File: config.mk
export PLATFORM = asap7
export DESIGN_NAME = fetch_unit_flat
export DESIGN_NICKNAME = d
export VERILOG_FILES = /design/src/rtl/lapido_pkg.sv /design/src/rtl/fetch_unit_if.sv /design/src/rtl/fetch_unit.sv /design/src/flat_wrapper.sv
export SDC_FILE = /design/constraint.sdc
export NUM_CORES = 1
export LEC_CHECK = 0
export BUFFER_PORTS_ARGS = -buffer_cell BUFx2_ASAP7_75t_R
export CAP_MARGIN = 30
export CORE_MARGIN = 1.5
export CORE_UTILIZATION = 30
export CORNER = TC
export CTS_CLUSTER_SIZE = 28
export DETAILED_ROUTE_END_ITERATION = 7
export SETUP_SLACK_MARGIN = 10.0
export SLEW_MARGIN = 30
export SYNTH_ARGS = -nofsm -noshare
export SYNTH_HDL_FRONTEND = slang
export SYNTH_SLANG_ARGS = --single-unit
File: constraint.sdc
# times in ps, capacitances in fF
create_clock -name clock -period 455 [get_ports clock]
set_input_delay 68.25 -clock clock [delete_from_list [all_inputs] [get_ports clock]]
set_output_delay 68.25 -clock clock [all_outputs]
set_load 1 [all_outputs]
File: src/rtl/lapido_pkg.sv
`default_nettype none
// ----------------------------------------------------------------------------
// lapido_pkg - fetch FSM states and opcode constants shared with control.
// Rev 1.0
// ----------------------------------------------------------------------------
package lapido_pkg;

  typedef enum logic [1:0] {
    ST_IDLE   = 2'd0,
    ST_FETCH  = 2'd1,
    ST_WAIT   = 2'd2,
    ST_SQUASH = 2'd3
  } fetch_state_t;

  // All-zero word decodes as NOP (type bits [31:29] = 000) in control.
  localparam logic [31:0] NOP_INSTR = 32'h0000_0000;

  localparam logic [2:0] OP_NOP   = 3'b000;
  localparam logic [2:0] OP_ALU   = 3'b001;
  localparam logic [2:0] OP_CONST = 3'b010;
  localparam logic [2:0] OP_MEM   = 3'b100;

endpackage
`default_nettype wire

File: src/rtl/fetch_unit_if.sv
`default_nettype none
// ----------------------------------------------------------------------------
// fetch_unit_if - instruction memory req/ack read channel.
// Rev 1.0
// ----------------------------------------------------------------------------
interface fetch_unit_if #(
  parameter int ADDR_WIDTH = 16
);
  logic                  imemReq;
  logic [ADDR_WIDTH-1:0] imemAddr;
  logic                  imemAck;
  logic [31:0]           imemData;

  modport master (
    output imemReq,
    output imemAddr,
    input  imemAck,
    input  imemData
  );

  modport slave (
    input  imemReq,
    input  imemAddr,
    output imemAck,
    output imemData
  );
endinterface
`default_nettype wire

File: src/rtl/fetch_unit.sv
`default_nettype none
// ----------------------------------------------------------------------------
// fetch_unit - PC owner, imem req/ack fetch FSM and instruction register.
// Rev 1.0
// ----------------------------------------------------------------------------
module fetch_unit
  import lapido_pkg::*;
#(
  parameter int                    ADDR_WIDTH = 16,
  parameter logic [ADDR_WIDTH-1:0] RESET_PC   = '0
) (
  input  wire                   clock,
  input  wire                   reset_n,
  input  wire                   stall,
  input  wire                   branchTaken,
  input  wire  [ADDR_WIDTH-1:0] branchTarget,
  fetch_unit_if.master          imem,
  output logic [31:0]           instruction,
  output logic                  instrValid,
  output logic [ADDR_WIDTH-1:0] pcOut
);

  localparam logic [ADDR_WIDTH-1:0] PC_ONE = ADDR_WIDTH'(1);

  fetch_state_t          state;
  fetch_state_t          state_nxt;
  logic [ADDR_WIDTH-1:0] pc;
  logic [ADDR_WIDTH-1:0] pc_nxt;
  logic [ADDR_WIDTH-1:0] req_addr;
  logic [ADDR_WIDTH-1:0] req_addr_nxt;
  logic                  req;
  logic                  req_nxt;
  logic [31:0]           ir_nxt;
  logic                  valid_nxt;
  logic [ADDR_WIDTH-1:0] pc_out_nxt;

  logic redirect;
  logic ir_free;
  logic issue;
  logic accept;

  assign redirect = branchTaken && (state != ST_IDLE);
  assign ir_free  = !instrValid || !stall;
  assign issue    = (state == ST_FETCH) && ir_free && !redirect;
  // An ack that cannot be absorbed because the IR is stalled keeps WAIT alive.
  assign accept   = (state == ST_WAIT) && imem.imemAck && ir_free && !redirect;

  assign imem.imemReq  = req;
  assign imem.imemAddr = req_addr;

  always_ff @(posedge clock or negedge reset_n) begin
    if (!reset_n) begin
      state <= ST_IDLE;
    end else begin
      state <= state_nxt;
    end
  end

  always_comb begin
    state_nxt = state;
    unique case (state)
      ST_IDLE:   state_nxt = ST_FETCH;
      ST_FETCH:  if (issue) state_nxt = ST_WAIT;
      ST_WAIT: begin
        if (imem.imemAck && (redirect || ir_free)) begin
          state_nxt = ST_FETCH;
        end else if (redirect) begin
          state_nxt = ST_SQUASH;
        end
      end
      ST_SQUASH: if (imem.imemAck) state_nxt = ST_FETCH;
      default:   state_nxt = ST_IDLE;
    endcase
  end

  always_comb begin
    req_nxt      = (state_nxt == ST_WAIT) || (state_nxt == ST_SQUASH);
    req_addr_nxt = issue ? pc : req_addr;

    pc_nxt = pc;
    if (redirect) begin
      pc_nxt = branchTarget;
    end else if (accept) begin
      pc_nxt = req_addr + PC_ONE;
    end

    ir_nxt     = instruction;
    valid_nxt  = instrValid;
    pc_out_nxt = pcOut;
    if (redirect) begin
      ir_nxt    = NOP_INSTR;
      valid_nxt = 1'b0;
    end else if (accept) begin
      ir_nxt     = imem.imemData;
      valid_nxt  = 1'b1;
      pc_out_nxt = req_addr;
    end else if (!stall) begin
      ir_nxt    = NOP_INSTR;
      valid_nxt = 1'b0;
    end
  end

  always_ff @(posedge clock or negedge reset_n) begin
    if (!reset_n) begin
      pc          <= RESET_PC;
      req_addr    <= RESET_PC;
      req         <= 1'b0;
      instruction <= NOP_INSTR;
      instrValid  <= 1'b0;
      pcOut       <= '0;
    end else begin
      pc          <= pc_nxt;
      req_addr    <= req_addr_nxt;
      req         <= req_nxt;
      instruction <= ir_nxt;
      instrValid  <= valid_nxt;
      pcOut       <= pc_out_nxt;
    end
  end

endmodule
`default_nettype wire

File: src/flat_wrapper.sv
// flat-port wrapper written by rule: the top's interface ports become plain ports
module fetch_unit_flat import lapido_pkg::*;
#(
  parameter int                    ADDR_WIDTH = 16,
  parameter logic [ADDR_WIDTH-1:0] RESET_PC   = '0
)
  (clock, reset_n, stall, branchTaken, branchTarget, instruction, instrValid, pcOut, imem_imemReq, imem_imemAddr, imem_imemAck, imem_imemData);
  fetch_unit_if #(.ADDR_WIDTH(ADDR_WIDTH)) imem_i ();
  input  wire clock;
  input  wire reset_n;
  input  wire stall;
  input  wire branchTaken;
  input  wire  [ADDR_WIDTH-1:0] branchTarget;
  output logic [31:0] instruction;
  output logic instrValid;
  output logic [ADDR_WIDTH-1:0] pcOut;
  output wire logic [$bits(imem_i.imemReq)-1:0] imem_imemReq;
  output wire logic [$bits(imem_i.imemAddr)-1:0] imem_imemAddr;
  input wire logic [$bits(imem_i.imemAck)-1:0] imem_imemAck;
  input wire logic [$bits(imem_i.imemData)-1:0] imem_imemData;
  assign imem_imemReq = imem_i.imemReq;
  assign imem_imemAddr = imem_i.imemAddr;
  assign imem_i.imemAck = imem_imemAck;
  assign imem_i.imemData = imem_imemData;
  fetch_unit #(.ADDR_WIDTH(ADDR_WIDTH), .RESET_PC(RESET_PC)) u_core (.clock(clock), .reset_n(reset_n), .stall(stall), .branchTaken(branchTaken), .branchTarget(branchTarget), .imem(imem_i), .instruction(instruction), .instrValid(instrValid), .pcOut(pcOut));
endmodule
==> results of run 1 <==
==> stage by stage <==
step | hold slack [ps] | setup WS [ps] | instances
2_1_floorplan | 47.1 | 120 | 446
3_3_place_gp | 62.4 | 88.7 | 640
3_5_place_dp | 61.9 | 85.0 | 640
4_1_cts | 17.8 | 97.8 | 656
5_1_grt | 14.9 | 90.0 | 656
6_report | 18.9 | 97.5 | 656
==> cell usage in the layout, fill, tap and decap left out, types with 2 or more instances in the layout <==
cell type    instances
AND4x1               2
OR3x1                5
AO21x1              10
OR5x1                3
OA21x2              32
OAI21x1              3
BUFx4                9
XNOR2x2              4
AO32x1              34
BUFx10               4
NAND2x1             38
NOR2x1               3
AND2x2               7
INVx1               82
OR4x1                3
AO221x1             11
AND3x1               9
TIEHIx1             83
OR2x2                3
BUFx2              119
DFFASRHQNx1         83
==> final cells by class <==
type                            count  area share
Clock buffer                       14      0.0251
Clock inverter                      2     0.00227
Inverter                           82      0.0507
Multi-Input combinational cell    173       0.258
Sequential cell                    83       0.445
Tap cell                           98      0.0404
Tie cell                           83      0.0513
Timing Repair Buffer              121       0.128
==> how the worst max path moves through the flow <==
stage,slack [ps],start,depth (start not counted),to
after floorplan,120,u_core.imem.imemAddr[3]$_DFFE_PN0P_,6,u_core.pc[14]$_DFFE_PN0P_
after global placement,89,stall,5,u_core.pc[14]$_DFFE_PN0P_
after detailed placement,85,stall,5,u_core.pc[14]$_DFFE_PN0P_
after CTS,98,u_core.imem.imemAddr[4]$_DFFE_PN0P_,5,u_core.pc[14]$_DFFE_PN0P_
after global routing,90,u_core.imem.imemAddr[4]$_DFFE_PN0P_,5,u_core.pc[14]$_DFFE_PN0P_
final,98,u_core.imem.imemAddr[4]$_DFFE_PN0P_,5,u_core.pc[14]$_DFFE_PN0P_
==> cell families (layout without fill, tap and decap cells) <==
family	after synthesis	after routing
compound gates	94	94
xor+xnor	6	6
buf+inv	107	219
flops	83	83
other cells	1	83
simple gates	73	73
==> power by group <==
part	switching [uW]	internal, uW	total (uW)
logic	121	132	253
registers	51.3	259	310
clock network	72.6	74.4	147
total	245	466	711
==> worst max-delay path, delay by kind of cell (launching register included) <==
| kind | cells | cell delay [ps] |
|---|---|---|
| simple gates | 4 | 230 |
| flops | 1 | 79 |
| compound gates | 1 | 41 |
==> routing by layer <==
metal,GRT usage,wire (um),part of all wire
M7,0,0,0
M6,0,0,0
M5,0.0405,137,0.10
M4,0.0192,116,0.087
M3,0.113,623,0.47
M2,0.117,459,0.34
==> registers in the layout, indices dropped and copies added, names as in the netlist <==
signal / cells
u_core.imem.imemAddr: 16
u_core.imem.imemReq: 1
u_core.instrValid: 1
u_core.instruction: 32
u_core.pc: 16
u_core.pcOut: 16
u_core.state: 1
==> reports/results.tsv, run 1 <==
metric	value	unit
Num CTS Buffers	9	
Synth Instances	364	
# hold bufs at CTS	0	
Yosys cell types	26	
status	finished clean	
largest net degree at the start of global routing	75	
simple-gate share of the synthesized area	0.119	
Cell Pwr Density	10000	mW/mm2
maximum clock frequency	2800	MHz
hold_sp	imem_imemData[7]	
DP HPWL	997	um
fin crit share	0.786	
Antenna Violating Nets Remaining	0	
global-route wire length before repair	2.06	mm
Reg clk slew, reported paths	27	ps
Critical R2R Capture	u_core.pc[14]$_DFFE_PN0P_	
clock period minus worst slack	357	ps
final setup TNS	0	ps
Root Driver	BUFx4	
worst r2r path cells	5	
Most common cell on crit path	OR5x1	
Max stage delay cell, worst path	DFFASRHQNx1	
unrepaired setup endpoints after global routing	false	
initial core utilization	0.309	
post-synthesis adder-cell area fraction	0	
worst r2r src	u_core.imem.imemAddr[4]$_DFFE_PN0P_	
Slew headroom	0.465	
CTS Sinks	83	
FF/Latch Area	31.5	um2
GRT Overall Usage	0.0588	
placed inst area	68.8	um2
Detailed Route Iter0 Violations	127	
Tot Pwr	711	uW
die area	274	um2
Netlist Area Pre-Place	55.2	um2
critical-path maximum fanout	7	
post-synthesis compound-gate area fraction	0.194	
Rows	49	
clock skew	4.11	ps
hold depth	2	
Post-Syn Area per Cell	0.152	um2
Worst R2R Setup Slack	98	ps
Util after Layout	0.396	
worst-path cell chain	OR5x1, OR5x1, OR5x1, AND2x2, AO222x2	
ys flop type	DFFASRHQNx1	
Final nets	606	
detailed-route wire length per cell	2.04	um
async set-reset flop share out of synthesis	1.00	
Yosys reg bits	83	
worst endpoint data arrival time	414	ps
Pleak	0.0456	uW
worst skew pair latency	63	ps
P&R area growth vs syn	28.3	%
Worst VDD drop	2190	uV
fin area	70.7	um2
max cap viols	0	
crit path capture type	flop	
WHS Endpoint	u_core.instruction[7]$_DFFE_PN0P_	
max-slew violation count	0	
CP max stage delay	79	ps
gpl congestion	0.512	
Post-synth top cells	DFFASRHQNx1 (83), INVx1 (82), NAND2x1 (38)	
Detailed Routing Iterations Pass 1	4	
cell taking the most area after synthesis	DFFASRHQNx1	
# DRC	0	
Ys Warns	1	
Slew @ Worst Pin	171	ps
CTS H-tree depth	3	
post-CTS sizing	0	
layout cell share with drive strength beyond 1	0.333	
CP Class	reg2reg	
Final Setup Violations	0	
I/O Buffers	118	
count leader, synth	DFFASRHQNx1	
worst hold path type	in2reg	
Overflow after GRT	0	
main combinational cell family by area after synthesis	compound AO/OA/AOI/OAI gates	
xor and xnor area share after synthesis	0.0177	
# Post-CTS Setup Buffers	0	
Fillers	955	
io pins	119	
post-synth top area share	0.570	
Ant. Diodes	0	
DR vias/cell	6.32	
sequential share of the synthesized area	0.570	
vias in the first global route	3930	
multi-input logic area	18.2	um2
routed vias	4149	
critical path required time	512	ps
drt total wl	1.34	mm
CORE AREA	179	um2
Chip Height	16.6	um
final hold vios	0	
Critical Path Start Type	flop	
CTS tree	done	
Max clock buf depth	2	
top cells by area, synth	DFFASRHQNx1 (57%), AO32x1 (7.2%), INVx1 (6.5%)	
die width	16.6	um
(Power assumes the default switching activity.)
==> run 2: changes to the inputs <==
ABC_AREA = 1   (was not set)
clock period = 295 ps   (was 455 ps; I/O delays follow)
==> reports/results.tsv, run 2 <==
metric	value	unit
Post-Syn Area per Cell	0.139	um2
GRT Overall Usage	0.0595	
Detailed Route Iter0 Violations	51	
CTS tree	done	
max-slew violation count	0	
P&R area growth vs syn	32.2	%
placed inst area	77.2	um2
critical path required time	251	ps
die area	303	um2
Yosys reg bits	83	
Final nets	751	
sequential share of the synthesized area	0.506	
worst skew pair latency	65	ps
worst endpoint data arrival time	210	ps
most common cell after layout, fill and taps aside	BUFx2	
Slew headroom	0.645	
layout cell share with drive strength beyond 1	0.296	
Post-synth top cells	INVx1 (115), DFFASRHQNx1 (83), NOR2x1 (64)	
Num CTS Buffers	9	
Largest Register	u_core.instruction	
DR vias/cell	5.73	
critical-path maximum fanout	4	
final setup TNS	0	ps
Slew @ Worst Pin	113	ps
max reg flops	32	
largest net degree at the start of global routing	40	
detailed-route wire length per cell	1.81	um
clock period minus worst slack	254	ps
Rows	52	
most frequent cells in the layout	BUFx2 (164), INVx1 (115), DFFASRHQNx1 (83), TIEHIx1 (83), NOR2x1 (64)	
Ant. Diodes	0	
ys flop type	DFFASRHQNx1	
Overflow after GRT	0	
worst hold path type	in2reg	
Final Setup Violations	0	
Ys Warns	1	
Max clock buf depth	2	
gpl congestion	0.538	
drt total wl	1.46	mm
final hold vios	0	
top cells by area, synth	DFFASRHQNx1 (51%), NOR2x1 (9.0%), INVx1 (8.1%)	
post-synth top area share	0.506	
Root Driver	BUFx4	
fin area	82.2	um2
clock skew	4.77	ps
# hold bufs at CTS	46	
# Post-CTS Setup Buffers	0	
CTS Sinks	83	
max cap viols	0	
count leader, synth	INVx1	
Netlist Area Pre-Place	62.2	um2
status	finished clean	
CP Class	reg2out	
Yosys cell types	22	
vias in the first global route	4474	
Reg clk slew, reported paths	25	ps
io pins	119	
Critical Path Start Type	flop	
global-route wire length before repair	2.30	mm
multi-input logic area	24.0	um2
Pleak	0.0534	uW
Detailed Routing Iterations Pass 1	3	
fin crit share	0.861	
CORE AREA	202	um2
Worst VDD drop	2990	uV
async set-reset flop share out of synthesis	1.00	
cell taking the most area after synthesis	DFFASRHQNx1	
crit path capture type	output pin	
Antenna Violating Nets Remaining	0	
# DRC	0	
FF/Latch Area	31.5	um2
maximum clock frequency	3940	MHz
routed vias	4617	
Cell Pwr Density	13300	mW/mm2
die width	17.4	um
Hold Worst Slack	6.24	ps
Synth Instances	448	
Chip Height	17.4	um
DP HPWL	1.13	mm
Util after Layout	0.408	
unrepaired setup endpoints after global routing	false	
CTS H-tree depth	3	
Fillers	1010	
initial core utilization	0.308	
post-CTS sizing	0	
I/O Buffers	118	
run 2: power breakdown:
group | total (uW) | internal [uW] | switching [uW]
clock | 202 | 88.5 | 114
combinational | 432 | 189 | 243
sequential | 456 | 381 | 74.7
total | 1090 | 659 | 431
run 2: worst max-delay path, stage by stage (launching register included):
cell,delay [ps]
DFFASRHQNx1,82
INVx1,35
BUFx2,28
run 2: cell families after synthesis:
kind of cell,Yosys count,share of synthesized area
buffers and inverters,135,0.107
AND/OR/NAND/NOR,125,0.186
XOR/XNOR,2,0.00516
other,1,0.000704
AO/OA/AOI/OAI,102,0.195
flip-flops,83,0.506
run 2: layer usage:
layer	GRT usage	up-vias	wire [um]
M7	0	-	0
M6	0	0	0
M5	0.0191	0	58
M4	0.0231	72	139
M3	0.110	248	664
M2	0.140	2512	596
M1	-	1785	-
run 2: area by class of cell:
| cell class | count | area share |
|---|---|---|
| well taps | 104 | 0.0369 |
| inverters | 117 | 0.0626 |
| clock buffers | 12 | 0.0167 |
| tie cells | 83 | 0.0442 |
| repair buffers | 175 | 0.162 |
| clock inverters | 3 | 0.00319 |
| multi-input cells | 229 | 0.292 |
| flip-flops and latches | 83 | 0.383 |
run 2: final timing paths:
check / from / to / slack, ps / depth (start not counted)
max: u_core.imem.imemAddr[7]$_DFFE_PN0P_ / imem_imemAddr[7] / 41 / 2
min: imem_imemAck / u_core.imem.imemReq$_DFF_PN0_ / 6 / 3
max reg2reg: u_core.state[0]$_DFF_PN0_ / u_core.instruction[5]$_DFFE_PN0P_ / 41 / 6
min reg2reg: u_core.instruction[31]$_DFFE_PN0P_ / u_core.instruction[31]$_DFFE_PN0P_ / 55 / 1
max in group asynchronous: reset_n / u_core.instruction[16]$_DFFE_PN0P_ / 246 / 3
min in group asynchronous: reset_n / u_core.pc[4]$_DFFE_PN0P_ / 10 / 3
run 2: through the flow:
stage / total power (uW) / setup slack, ps / std cells
global placement: 891 / 46.5 / 745
detailed placement: 894 / 41.4 / 745
finish: 1090 / 41.1 / 806
CTS: 1110 / 36.2 / 806
global route: 1140 / 29.6 / 806
floorplan: 747 / 37.7 / 530
==> run 3: changes to the inputs <==
CORE_UTILIZATION = 35   (was 30)
clock period = 255 ps   (was 295 ps; I/O delays follow)
==> reports/results.tsv, run 3 (same netlist as run 2, synthesis figures left out) <==
metric	value	unit
crit path capture type	flop	
final worst slack	16.3	ps
Inst Count DP	748	
final setup TNS	0	ps
Num CTS Buffers	9	
Detailed Routing Iterations Pass 1	3	
max reg flops	32	
maximum clock frequency	4190	MHz
hold depth	4	
worst skew pair latency	65	ps
drt total wl	1.44	mm
Reg clk slew, reported paths	25	ps
global-route wire length before repair	2.26	mm
Pleak	0.0588	uW
Place WS	2.34	ps
most frequent cells in the layout	BUFx2 (166), INVx1 (111), DFFASRHQNx1 (83), TIEHIx1 (83), NOR2x1 (63)	
Max clock buf depth	2	
Ant. Diodes	0	
Slew headroom	0.508	
CORE AREA	172	um2
final hold vios	0	
Overflow after GRT	0	
fin crit share	0.936	
Tot Pwr	1340	uW
status	finished clean	
largest net degree at the start of global routing	84	
placed inst area	78.2	um2
Antenna Violating Nets Remaining	0	
Largest Register	u_core.instruction	
CTS Sinks	83	
DP HPWL	1.08	mm
worst endpoint data arrival time	281	ps
DR vias/cell	5.75	
GRT Overall Usage	0.0663	
CP Class	reg2reg	
detailed-route wire length per cell	1.74	um
worst hold path type	in2reg	
Final Non-Filler Cells	827	
critical path required time	298	ps
worst r2r path cells	5	
CTS tree	done	
Final Setup Violations	0	
Worst VDD drop	3600	uV
Critical Path Start Type	flop	
Rows	48	
max-slew violation count	0	
routed vias	4754	
Detailed Route Iter0 Violations	82	
clock skew	4.61	ps
most common cell after layout, fill and taps aside	BUFx2	
critical-path maximum fanout	31	
unrepaired setup endpoints after global routing	false	
Final nets	779	
Cell Pwr Density	15700	mW/mm2
P&R area growth vs syn	36.9	%
layout cell share with drive strength beyond 1	0.332	
clock period minus worst slack	239	ps
die width	16.3	um
CTS H-tree depth	3	
Root Driver	BUFx4	
fin area	85.1	um2
Slew @ Worst Pin	157	ps
Chip Height	16.3	um
die area	267	um2
# DRC	0	
max cap viols	0	
io pins	119	
I/O Buffers	118	
initial core utilization	0.361	
gpl congestion	0.579	
vias in the first global route	4513	
==> run 3: per-stage QoR <==
step / utilization / hold slack, ps
2_1_floorplan: - / 17.1
3_3_place_gp: 0.454 / 55.2
3_5_place_dp: 0.454 / 55.8
4_1_cts: 0.489 / 1.48
5_1_grt: 0.494 / 0.906
6_report: 0.494 / 6.85
==> run 3: worst paths after layout <==
check                                              startpoint                             endpoint  slack [ps]
max                                 u_core.state[0]$_DFF_PN0_    u_core.instruction[1]$_DFFE_PN0P_          16
min                                         imem_imemData[27]   u_core.instruction[27]$_DFFE_PN0P_           7
max reg2reg                         u_core.state[0]$_DFF_PN0_    u_core.instruction[1]$_DFFE_PN0P_          16
min reg2reg                u_core.instruction[12]$_DFFE_PN0P_   u_core.instruction[12]$_DFFE_PN0P_          54
max in group asynchronous                             reset_n  u_core.imem.imemAddr[4]$_DFFE_PN0P_         192
min in group asynchronous                             reset_n   u_core.instruction[19]$_DFFE_PN0P_          12
==> run 3: area by class of cell <==
class                      instances  area (um2)
multi-input combinational        229        24.1
timing repair buffer             203        16.2
tap                               96        2.80
clock buffer                      15        1.66
inverter                         117        5.21
sequential                        83        31.5
clock inverter                     1      0.0729
tie                               83        3.63
fill                             901        87.0
==> run 3: repair_timing <==
item,CTS,global route
hold buffers,45,1
pin swaps,1,2
setup buffers,10,7
resized for setup,0,11
endpoints found under the setup margin,17,42
endpoints found under the hold margin,45,4
==> run 3: layer usage <==
metal  vias to the layer above  track usage  wire length [um]
M1                        1842            -                 -
M2                        2601        0.157               608
M3                         244        0.120               631
M4                          67       0.0221               130
M5                           0       0.0276                67
M6                           0            0                 0
M7                           -            0                 0
==> run 3: worst max-delay path: stages (launching register included) <==
cell and delay, ps:
DFFASRHQNx1 66, INVx2 14, NOR3x1 28, NAND2x2 20, BUFx6f 31, OAI22x1 32
==> run 3: report_power, final <==
| part | switching (uW) | internal (uW) |
|---|---|---|
| registers | 65.5 | 441 |
| logic | 316 | 276 |
| clock network | 125 | 116 |
| total | 507 | 832 |
